## config.mk

```make
export PLATFORM = asap7
export DESIGN_NAME = alu_operand_issue_flat
export DESIGN_NICKNAME = d
export VERILOG_FILES = /design/src/rtl/alu_operand_issue_if.sv /design/src/rtl/alu_operand_issue.sv /design/src/flat_wrapper.sv
export SDC_FILE = /design/constraint.sdc
export NUM_CORES = 1
export LEC_CHECK = 0
export BUFFER_PORTS_ARGS = -buffer_cell BUFx4_ASAP7_75t_R
export CORE_MARGIN = 2.5
export CORE_UTILIZATION = 40
export CORNER = TC
export CTS_BUF_LIST = BUFx2_ASAP7_75t_R
export CTS_CLUSTER_SIZE = 40
export DETAILED_ROUTE_END_ITERATION = 8
export HOLD_SLACK_MARGIN = 3.0
export SETUP_SLACK_MARGIN = 50.0
export SLEW_MARGIN = 20
export SYNTH_ARGS = -nofsm -noshare
export SYNTH_HDL_FRONTEND = slang
export SYNTH_SLANG_ARGS = --single-unit
```

## constraint.sdc

```tcl
# times in ps, capacitances in fF
create_clock -name clk -period 380 [get_ports clk]
set_input_delay 76 -clock clk [delete_from_list [all_inputs] [get_ports clk]]
set_output_delay 76 -clock clk [all_outputs]
set_load 2 [all_outputs]
```

## src/rtl/alu_operand_issue_if.sv

```systemverilog
// Handshake bundle between the decode stage, the writeback forwarding bus and the ALU.
// The slave modport is the issue buffer's view; master is the driving side.
interface alu_operand_issue_if #(
    parameter int DATA_W = 32,
    parameter int REG_AW = 5
);
    logic              in_valid;
    logic              in_ready;
    logic [3:0]        in_op;
    logic [REG_AW-1:0] in_rs_idx;
    logic [REG_AW-1:0] in_rt_idx;
    logic [DATA_W-1:0] in_rs_data;
    logic [DATA_W-1:0] in_rt_data;
    logic [REG_AW-1:0] in_rd_idx;
    logic [15:0]       in_imm;
    logic [4:0]        in_shamt;
    logic [1:0]        in_b_sel;

    logic              fwd_valid;
    logic [REG_AW-1:0] fwd_rd;
    logic [DATA_W-1:0] fwd_data;

    logic              out_valid;
    logic              out_ready;
    logic [3:0]        out_control_signal;
    logic [DATA_W-1:0] out_world_a;
    logic [DATA_W-1:0] out_world_b;
    logic [REG_AW-1:0] out_rd;

    modport slave (
        input  in_valid, in_op, in_rs_idx, in_rt_idx, in_rs_data, in_rt_data,
               in_rd_idx, in_imm, in_shamt, in_b_sel,
               fwd_valid, fwd_rd, fwd_data, out_ready,
        output in_ready, out_valid, out_control_signal, out_world_a, out_world_b, out_rd
    );

    modport master (
        output in_valid, in_op, in_rs_idx, in_rt_idx, in_rs_data, in_rt_data,
               in_rd_idx, in_imm, in_shamt, in_b_sel,
               fwd_valid, fwd_rd, fwd_data, out_ready,
        input  in_ready, out_valid, out_control_signal, out_world_a, out_world_b, out_rd
    );
endinterface

```

## src/rtl/alu_operand_issue.sv

```systemverilog
// ALU issue buffer: builds operands at capture, keeps register operands fresh by
// snooping the writeback bus, and presents ops in order through a small FIFO.
module alu_operand_issue #(
    parameter int DATA_W = 32,
    parameter int REG_AW = 5,
    parameter int DEPTH  = 2
) (
    input  logic               clk,
    input  logic               rst,
    alu_operand_issue_if.slave bus
);
    localparam int PTR_W = (DEPTH > 1) ? $clog2(DEPTH) : 1;
    localparam int CNT_W = $clog2(DEPTH + 1);

    typedef struct packed {
        logic [3:0]        op;
        logic [REG_AW-1:0] rd;
        logic [REG_AW-1:0] a_idx;
        logic [REG_AW-1:0] b_idx;
        logic              a_is_reg;
        logic              b_is_reg;
        logic [DATA_W-1:0] a;
        logic [DATA_W-1:0] b;
    } entry_t;

    logic [CNT_W-1:0] count_reg, count_next;
    logic [PTR_W-1:0] rd_ptr_reg, rd_ptr_next;
    logic [PTR_W-1:0] wr_ptr_reg, wr_ptr_next;

    entry_t [DEPTH-1:0] ent_all;
    entry_t             new_entry;
    entry_t             head;

    logic push;
    logic pop;
    logic out_valid_int;

    assign bus.in_ready  = rst || (count_reg < CNT_W'(DEPTH));
    assign out_valid_int = !rst && (count_reg != '0);
    assign push          = !rst && bus.in_valid && (count_reg < CNT_W'(DEPTH));
    assign pop           = out_valid_int && bus.out_ready;

    // Operand capture: shift ops take A from rt; index 0 is hard zero.
    logic [REG_AW-1:0] a_src_idx;
    logic [DATA_W-1:0] a_src_data;
    logic [DATA_W-1:0] a_val;
    logic [DATA_W-1:0] rt_val;

    always_comb begin
        a_src_idx  = (bus.in_b_sel == 2'b11) ? bus.in_rt_idx  : bus.in_rs_idx;
        a_src_data = (bus.in_b_sel == 2'b11) ? bus.in_rt_data : bus.in_rs_data;

        if (a_src_idx == '0)
            a_val = '0;
        else if (bus.fwd_valid && (bus.fwd_rd == a_src_idx))
            a_val = bus.fwd_data;
        else
            a_val = a_src_data;

        if (bus.in_rt_idx == '0)
            rt_val = '0;
        else if (bus.fwd_valid && (bus.fwd_rd == bus.in_rt_idx))
            rt_val = bus.fwd_data;
        else
            rt_val = bus.in_rt_data;

        new_entry          = '0;
        new_entry.op       = bus.in_op;
        new_entry.rd       = bus.in_rd_idx;
        new_entry.a_idx    = a_src_idx;
        new_entry.b_idx    = bus.in_rt_idx;
        new_entry.a_is_reg = (a_src_idx != '0);
        new_entry.b_is_reg = (bus.in_b_sel == 2'b00) && (bus.in_rt_idx != '0);
        new_entry.a        = a_val;
        unique case (bus.in_b_sel)
            2'b00:   new_entry.b = rt_val;
            2'b01:   new_entry.b = {{(DATA_W-16){bus.in_imm[15]}}, bus.in_imm};
            2'b10:   new_entry.b = {{(DATA_W-16){1'b0}}, bus.in_imm};
            default: new_entry.b = {{(DATA_W-5){1'b0}}, bus.in_shamt};
        endcase
    end

    // Each slot either loads a fresh op or snoops writeback for its register operands.
    genvar gi;
    generate
        for (gi = 0; gi < DEPTH; gi++) begin : g_entry
            entry_t ent_reg;
            logic   load;
            logic   hit_a;
            logic   hit_b;

            assign load  = push && (wr_ptr_reg == PTR_W'(gi));
            assign hit_a = bus.fwd_valid && ent_reg.a_is_reg && (ent_reg.a_idx == bus.fwd_rd);
            assign hit_b = bus.fwd_valid && ent_reg.b_is_reg && (ent_reg.b_idx == bus.fwd_rd);

            always_ff @(posedge clk) begin
                if (rst) begin
                    ent_reg <= '0;
                end else if (load) begin
                    ent_reg <= new_entry;
                end else begin
                    if (hit_a)
                        ent_reg.a <= bus.fwd_data;
                    if (hit_b)
                        ent_reg.b <= bus.fwd_data;
                end
            end

            assign ent_all[gi] = ent_reg;
        end
    endgenerate

    always_comb begin
        count_next  = count_reg;
        rd_ptr_next = rd_ptr_reg;
        wr_ptr_next = wr_ptr_reg;
        if (push)
            wr_ptr_next = (wr_ptr_reg == PTR_W'(DEPTH - 1)) ? '0 : wr_ptr_reg + 1'b1;
        if (pop)
            rd_ptr_next = (rd_ptr_reg == PTR_W'(DEPTH - 1)) ? '0 : rd_ptr_reg + 1'b1;
        if (push && !pop)
            count_next = count_reg + 1'b1;
        else if (pop && !push)
            count_next = count_reg - 1'b1;
    end

    always_ff @(posedge clk) begin
        if (rst) begin
            count_reg  <= '0;
            rd_ptr_reg <= '0;
            wr_ptr_reg <= '0;
        end else begin
            count_reg  <= count_next;
            rd_ptr_reg <= rd_ptr_next;
            wr_ptr_reg <= wr_ptr_next;
        end
    end

    // Data outputs are forced to zero whenever no valid head is presented.
    assign head                   = ent_all[rd_ptr_reg];
    assign bus.out_valid          = out_valid_int;
    assign bus.out_control_signal = out_valid_int ? head.op : 4'h0;
    assign bus.out_world_a        = out_valid_int ? head.a  : '0;
    assign bus.out_world_b        = out_valid_int ? head.b  : '0;
    assign bus.out_rd             = out_valid_int ? head.rd : '0;
endmodule

```

## src/flat_wrapper.sv

```systemverilog
// flat-port wrapper written by rule: the top's interface ports become plain ports
module alu_operand_issue_flat 
#(
    parameter int DATA_W = 32,
    parameter int REG_AW = 5,
    parameter int DEPTH  = 2
)
  (clk, rst, bus_in_valid, bus_in_op, bus_in_rs_idx, bus_in_rt_idx, bus_in_rs_data, bus_in_rt_data, bus_in_rd_idx, bus_in_imm, bus_in_shamt, bus_in_b_sel, bus_fwd_valid, bus_fwd_rd, bus_fwd_data, bus_out_ready, bus_in_ready, bus_out_valid, bus_out_control_signal, bus_out_world_a, bus_out_world_b, bus_out_rd);
  alu_operand_issue_if #(.DATA_W(DATA_W), .REG_AW(REG_AW)) bus_i ();
  input  logic clk;
  input  logic rst;
  input wire logic [$bits(bus_i.in_valid)-1:0] bus_in_valid;
  input wire logic [$bits(bus_i.in_op)-1:0] bus_in_op;
  input wire logic [$bits(bus_i.in_rs_idx)-1:0] bus_in_rs_idx;
  input wire logic [$bits(bus_i.in_rt_idx)-1:0] bus_in_rt_idx;
  input wire logic [$bits(bus_i.in_rs_data)-1:0] bus_in_rs_data;
  input wire logic [$bits(bus_i.in_rt_data)-1:0] bus_in_rt_data;
  input wire logic [$bits(bus_i.in_rd_idx)-1:0] bus_in_rd_idx;
  input wire logic [$bits(bus_i.in_imm)-1:0] bus_in_imm;
  input wire logic [$bits(bus_i.in_shamt)-1:0] bus_in_shamt;
  input wire logic [$bits(bus_i.in_b_sel)-1:0] bus_in_b_sel;
  input wire logic [$bits(bus_i.fwd_valid)-1:0] bus_fwd_valid;
  input wire logic [$bits(bus_i.fwd_rd)-1:0] bus_fwd_rd;
  input wire logic [$bits(bus_i.fwd_data)-1:0] bus_fwd_data;
  input wire logic [$bits(bus_i.out_ready)-1:0] bus_out_ready;
  output wire logic [$bits(bus_i.in_ready)-1:0] bus_in_ready;
  output wire logic [$bits(bus_i.out_valid)-1:0] bus_out_valid;
  output wire logic [$bits(bus_i.out_control_signal)-1:0] bus_out_control_signal;
  output wire logic [$bits(bus_i.out_world_a)-1:0] bus_out_world_a;
  output wire logic [$bits(bus_i.out_world_b)-1:0] bus_out_world_b;
  output wire logic [$bits(bus_i.out_rd)-1:0] bus_out_rd;
  assign bus_i.in_valid = bus_in_valid;
  assign bus_i.in_op = bus_in_op;
  assign bus_i.in_rs_idx = bus_in_rs_idx;
  assign bus_i.in_rt_idx = bus_in_rt_idx;
  assign bus_i.in_rs_data = bus_in_rs_data;
  assign bus_i.in_rt_data = bus_in_rt_data;
  assign bus_i.in_rd_idx = bus_in_rd_idx;
  assign bus_i.in_imm = bus_in_imm;
  assign bus_i.in_shamt = bus_in_shamt;
  assign bus_i.in_b_sel = bus_in_b_sel;
  assign bus_i.fwd_valid = bus_fwd_valid;
  assign bus_i.fwd_rd = bus_fwd_rd;
  assign bus_i.fwd_data = bus_fwd_data;
  assign bus_i.out_ready = bus_out_ready;
  assign bus_in_ready = bus_i.in_ready;
  assign bus_out_valid = bus_i.out_valid;
  assign bus_out_control_signal = bus_i.out_control_signal;
  assign bus_out_world_a = bus_i.out_world_a;
  assign bus_out_world_b = bus_i.out_world_b;
  assign bus_out_rd = bus_i.out_rd;
  alu_operand_issue #(.DATA_W(DATA_W), .REG_AW(REG_AW), .DEPTH(DEPTH)) u_core (.clk(clk), .rst(rst), .bus(bus_i));
endmodule
```

==> results of run 1 <==
[layout make-up]
type                    instances  area [sq um]  area share, %
multi-input cells             970           106           50.4
flip-flops and latches        174          50.8           24.3
repair buffers                324          40.5           19.4
inverters                     126          5.55           2.65
well taps                     152          4.43           2.12
clock buffers                  19          1.39          0.662
clock inverters                13          1.15          0.550
[logic make-up after synthesis]
family          share of synthesized area (%)
simple gates                             19.4
flops                                    29.3
buf+inv                                  10.6
compound gates                           39.2
xor+xnor                                 1.58
[power by group]
| part | internal (mW) | switching [mW] |
|---|---|---|
| Clock | 0.0685 | 0.215 |
| Sequential | 0.597 | 0.0312 |
| Combinational | 0.231 | 0.210 |
[worst paths after layout]
path,from,to,slack [ps]
max,u_core.rd_ptr_reg,bus_out_world_b[12],-19
min,bus_out_ready,u_core.count_reg[1],15
min reg2reg,u_core.ent_all[155],u_core.ent_all[155],64
max reg2reg,u_core.count_reg[1],u_core.ent_all[125],40
[through the flow]
stage	utilization [%]	hold WS, ps	power, mW	worst slack (ps)	cells
after floorplan	-	63.7	0.940	47.8	1438
after global placement	45.8	65.0	1.05	2.72	1703
after detailed placement	45.8	65.3	1.05	-2.08	1703
after CTS	48.6	3.37	1.34	-22.6	1770
after global routing	49.2	3.88	1.39	-36.7	1778
final	49.2	14.6	1.35	-19.5	1778
[cells in the mapped netlist, drive strengths merged]
cell / instances
OAI22: 3
OA21: 82
AO32: 31
OR4: 1
NOR2: 55
XNOR2: 6
BUF: 168
NAND2: 98
AND3: 118
AOI211: 2
OA211: 210
OA22: 1
OA222: 1
AOI21: 3
AO22: 39
XOR2: 11
NOR3: 2
AO221: 84
AND4: 3
OR2: 30
AOI221: 1
OR5: 35
OAI21: 24
AOI22: 2
INV: 126
DFFHQN: 174
AO222: 3
OR3: 14
AND2: 13
AO21: 98
[timing repair]
action	in CTS	in global routing
resized for setup	169	43
hold endpoints to repair	19	3
hold buffers	10	2
setup endpoints to repair	74	89
gates cloned	17	3
setup buffers	8	3
pin swaps	20	20
[per-layer routing]
layer  GRT usage [%]  vias up  wire (um)
M3              20.8     1514       2920
M7                 0        -          0
M6                 0        0          0
M4              4.33      206        933
M2              23.4     8682       2120
M5              3.79        0        302
M1                 -     5713          -
[worst max-delay path, delay by kind of cell (launching register included)]
family / cells / cell delay (ps)
buffers and inverters: 3 / 76
DFF: 1 / 83
AOI/OAI and AO/OA: 1 / 34
and+or+nand+nor: 1 / 19
==> summary.txt, run 1 <==
Run status
  – Status: complete, but fails checks
  – Failing checks: setup timing

Clocking
  – Clock tree buffer depth: 2
  – CTS Buf Count: 17
  – Worst-Skew Late Latency: 98 ps
  – CTS sink count: 174
  – CTS tree: built
  – Max H-tree Level: 4
  – Clock transition at path regs: 46 ps
  – Root Buffer: BUFx2

Detailed routing
  – Vias: 16.1k
  – Antenna violation net count after detailed routing: 0
  – Final WL: 6.28 mm
  – Drt wl/cell: 3.53 um
  – DRT iter0 DRCs: 589
  – Vias/cell: 9.06
  – DRC: 0
  – Pre-Repair DR Iteration Count: 5

Min path
  – Worst Hold Depth: 3
  – Hold WC Path Type: input pin to register

Setup path
  – CP max-delay cell: DFFHQNx3
  – CP arrival: 323 ps
  – Slowest stage delay, CP: 83 ps
  – Critical Path Start Type: register
  – Worst path required time: 304 ps
  – Worst r2r path cells: 7
  – Crit-path max FO: 11
  – Critical path cell sequence: BUFx12f -> BUFx24 -> NAND2x2 -> OA211x2 -> BUFx6f
  – Critical path class: register to primary output
  – Setup crit end kind: primary output

Floorplanning
  – Die W: 25.8 um
  – Die ar.: 665 sq um
  – Core Region: 426 sq um
  – # rows: 76
  – Starting Density: 40.7%
  – Die Y-Extent: 25.8 um
  – I/O pin total: 223

Logic synthesis
  – Syn Inst Count: 1,438
  – Share of the synthesized area in the top cell type: 29.3%
  – #FFs+latches synth: 174
  – Post-Syn Area per Cell: 0.120 sq um
  – Syn Nets: 1,586
  – Yosys cell types: 34
  – Synth area leader: DFFHQNx1
  – Ys Warns: 1
  – Post-Synthesis Cell Area: 173 sq um
  – Seq/Total Area, Yosys: 29.3%
  – Synth area leaders: DFFHQNx1 29%, OA211x2 14%, AO221x1 7.0%

Final layout
  – Commonest cells after routing, fill and taps aside: 210 x OA211x2, 172 x DFFHQNx1, 149 x BUFx4
  – Synthesis-to-finish area growth: 21.0%
  – Share of layout cells above drive strength 1: 45.9%
  – Max FFs per register: 170
  – Final instance area: 209 sq um
  – Fill cells: 2,272
  – Final #Nets: 1,761
  – Diodes inserted: 0
  – Commonest non-fill, non-tap cell in the layout: OA211x2

Timing
  – # setup viols final: 73
  – Final Hold Fails: 0
  – Slew of the pin with the lowest slew margin: 184 ps
  – Max Slew Vio Count: 0
  – Part of the cycle the worst path needs: 105%
  – Upper clock frequency limit: 2500 MHz
  – Fin crit period: 399 ps
  – Setup Total Neg Slack: -883 ps
  – RSZ-0062 raised after global routing: true
  – Final WS setup: -19.5 ps
  – Max-slew headroom: 42.4%
  – Final Skew: 10.8 ps

Placement
  – HPWL after DPL: 4.02 mm
  – Placed Area: 195 sq um
  – I/O Buffers: 222
  – Placer Congestion: 0.589

GRT
  – Largest net degree at the start of global routing: 107
  – Vias in the first global route: 13.8k
  – First-pass GRT wire length: 8.86 mm
  – GRT Total Usage: 10.7%
  – Total gr overflow: 0

Power and ir drop
  – VDD IR max: 2.43 mV
  – Power per cell area: 6460 nW/um^2
  – P_leak: 221 nW

Flow run
  – Total of max-cap violations: 0
No activity file was read; power rests on OpenSTA's default activity.
==> inputs of run 2 (changes only) <==
==> constraint.sdc (replaced) <==
# times in ps, capacitances in fF
create_clock -name clk -period 380 [get_ports clk]
set_input_delay 57 -clock clk [delete_from_list [all_inputs] [get_ports clk]]
set_output_delay 57 -clock clk [all_outputs]
set_load 2 [all_outputs]
==> run 2 against run 1 <==
Compared with the run above:
- the run still ends with setup timing unresolved
- setup slack better by 19 ps
- largest power group unchanged
- utilization is 1.0 points lower
- worst hold slack worse by 1.3 ps
- sequential share of layout area is 0.52 points higher
- non-clock buffer count up 25
- clock power decreased by 4%
- die area stayed put
- highest routed layer is now M7
- sequential cell count stayed put
==> summary.txt, run 2 (synthesis results as in run 1) <==
Run status
  – Status: complete, but fails checks
  – Failing checks: setup timing

Detailed routing
  – Final WL: 6.21 mm (-1.1%)
  – Antenna violation net count after detailed routing: 0 (unchanged)
  – DRT iter0 DRCs: 622 (+5.6%)
  – DRC: 0 (unchanged)
  – Vias: 16.2k (+0.63%)
  – Drt wl/cell: 3.44 um (-2.5%)
  – Pre-Repair DR Iteration Count: 5 (unchanged)
  – Vias/cell: 8.99 (-0.76%)

Floorplanning
  – Starting Density: 40.7% (unchanged)
  – Die Y-Extent: 25.8 um (unchanged)
  – Die W: 25.8 um (unchanged)
  – Core Region: 426 sq um (unchanged)
  – I/O pin total: 223 (unchanged)
  – # rows: 76 (unchanged)
  – Die ar.: 665 sq um (unchanged)

Final layout
  – Commonest cells after routing, fill and taps aside: 210 x OA211x2, 202 x BUFx4, 172 x DFFHQNx1
  – Commonest non-fill, non-tap cell in the layout: OA211x2
  – Share of layout cells above drive strength 1: 45.7% (-0.27 points)
  – Diodes inserted: 0 (unchanged)
  – Final #Nets: 1,786 (+1.4%)
  – Synthesis-to-finish area growth: 18.5%
  – Max FFs per register: 170 (unchanged)

Timing
  – Final WS setup: -0.541 ps (+18.9 ps)
  – Setup Total Neg Slack: -1.14 ps (+882 ps)
  – # setup viols final: 3 (-96%)
  – RSZ-0062 raised after global routing: true
  – Upper clock frequency limit: 2630 MHz (+5.0%)
  – Slew of the pin with the lowest slew margin: 238 ps (+53.5 ps)
  – Fin crit period: 381 ps (-18.9 ps)
  – Max-slew headroom: 25.7% (-17 points)
  – Part of the cycle the worst path needs: 100% (-5.0 points)
  – Final Hold Fails: 0 (unchanged)
  – Hold slack: 13.3 ps (-1.29 ps)
  – Final Skew: 8.59 ps (-2.23 ps)
  – Max Slew Vio Count: 0 (unchanged)

Setup path
  – Crit-path most repeated cell: BUFx6f
  – Worst path required time: 323 ps (+19 ps)
  – Buffers & Inverters on Critical Path: 3 (unchanged)
  – Critical Path Start Type: register
  – CP arrival: 324 ps (about the same)
  – Crit-path max FO: 6 (-5)
  – Setup crit end kind: primary output
  – Critical path class: register to primary output
  – Crit path max-delay family: flip-flops
  – Critical path cell sequence: BUFx6f -> BUFx24 -> NAND2x1 -> OA211x2 -> BUFx6f
  – Slowest stage delay, CP: 92 ps (+9 ps)
  – CP max-delay cell: DFFHQNx3

Power and ir drop
  – Combinational fraction of design power: 32.0% (-0.6 points)
  – Switching power: 0.441 mW (-3.4%)
  – Sw Ratio: 33.4% (-0.36 points)
  – P_leak: 205 nW (-7.4%)
  – Power per cell area: 6450 nW/um^2 (-0.26%)
  – Flop pwr share: 47.5% (+1.1 points)
  – Cell-internal power: 0.880 mW (-1.8%)
  – VDD IR max: 2.34 mV (-4.0%)
  – Clock share of power: 20.5% (-0.4 points)

GRT
  – Total gr overflow: 0 (unchanged)
  – Largest net degree at the start of global routing: 113 (+5.6%)
  – GRT Total Usage: 10.6% (-0.15 points)
  – First-pass GRT wire length: 8.75 mm (-1.2%)
  – Vias in the first global route: 13.8k (+0.014%)

Clocking
  – Root Buffer: BUFx2
  – CTS Buf Count: 17 (unchanged)
  – Clock transition at path regs: 55 ps (+10 ps)
  – CTS tree: built
  – CTS sink count: 174 (unchanged)
  – Worst-Skew Late Latency: 92 ps (-6 ps)
  – Max H-tree Level: 4 (unchanged)
  – Clock tree buffer depth: 2 (unchanged)

Placement
  – I/O Buffers: 222 (unchanged)
  – Placement Setup Slack: 0.871 ps (+2.95 ps)
  – HPWL after DPL: 4.03 mm (+0.41%)
  – Placer Congestion: 0.582 (-1.2%)

Flow run
  – Total of max-cap violations: 0 (unchanged)

Min path
  – Hold WC Path Type: input pin to register
[run 2: cell types whose count changed in the layout (fill, tap and decap cells not counted), moves of 11 or more]
cell | previous run | this run
NAND2x2 | 25 | 8
NAND2x1 | 73 | 90
BUFx2 | 31 | 79
BUFx6f | 90 | 38
BUFx12f | 15 | 4
BUFx4 | 149 | 202
BUFx4f | 18 | 5
[run 2: layer usage]
metal / vias to the layer above / wire (um) / GRT usage (%)
M7: - / 3 / 0
M1: 5763 / - / -
M4: 198 / 943 / 4.47
M3: 1600 / 2930 / 21.1
M6: 3 / 2 / 0
M2: 8650 / 2080 / 22.7
M5: 3 / 246 / 3.14
[run 2: power by group through the flow]
stage / registers (mW) / logic, mW / clock network (mW)
6_report: 0.628 / 0.422 / 0.271
5_1_grt: 0.630 / 0.438 / 0.287
4_1_cts: 0.627 / 0.415 / 0.272
3_5_place_dp: 0.652 / 0.391 / 0
3_3_place_gp: 0.652 / 0.390 / 0
2_1_floorplan: 0.648 / 0.291 / 0
[run 2: layout make-up]
cell class              instances  area, sq um
clock buffers                  20         1.46
clock inverters                12        0.919
fillers                      2228          221
inverters                     126         5.55
multi-input cells             970          105
flip-flops and latches        174         50.8
well taps                     152         4.43
repair buffers                349         37.3
[run 2: final timing paths]
kind,start,end,slack [ps],depth (start not counted)
max,u_core.rd_ptr_reg,bus_out_world_a[3],-0.5,5
min,bus_in_imm[15],u_core.ent_all[100],13,3
max reg2reg,u_core.count_reg[1],u_core.ent_all[137],29,6
min reg2reg,u_core.ent_all[152],u_core.ent_all[152],64,2
[run 2: what timing repair did]
action,4_1_cts,5_1_grt
hold buffers,46,13
setup buffers,7,1
resized for setup,67,4
gates cloned,7,2
endpoints found under the hold margin,52,15
pin swaps,3,4
endpoints found under the setup margin,77,73
[run 2: tightest hold or removal path, stage by stage]
cell and delay (ps):
BUFx4 24, AO21x1 20, OA211x2 30
[run 2: metrics by stage]
step           util [%]  power [mW]  area (sq um)  std cells
6_report           48.2        1.32           205       1803
3_3_place_gp       45.4        1.04           193       1695
5_1_grt            48.2        1.36           205       1803
3_5_place_dp       45.4        1.04           193       1695
2_1_floorplan         -       0.940           173       1438
4_1_cts            47.8        1.31           203       1787
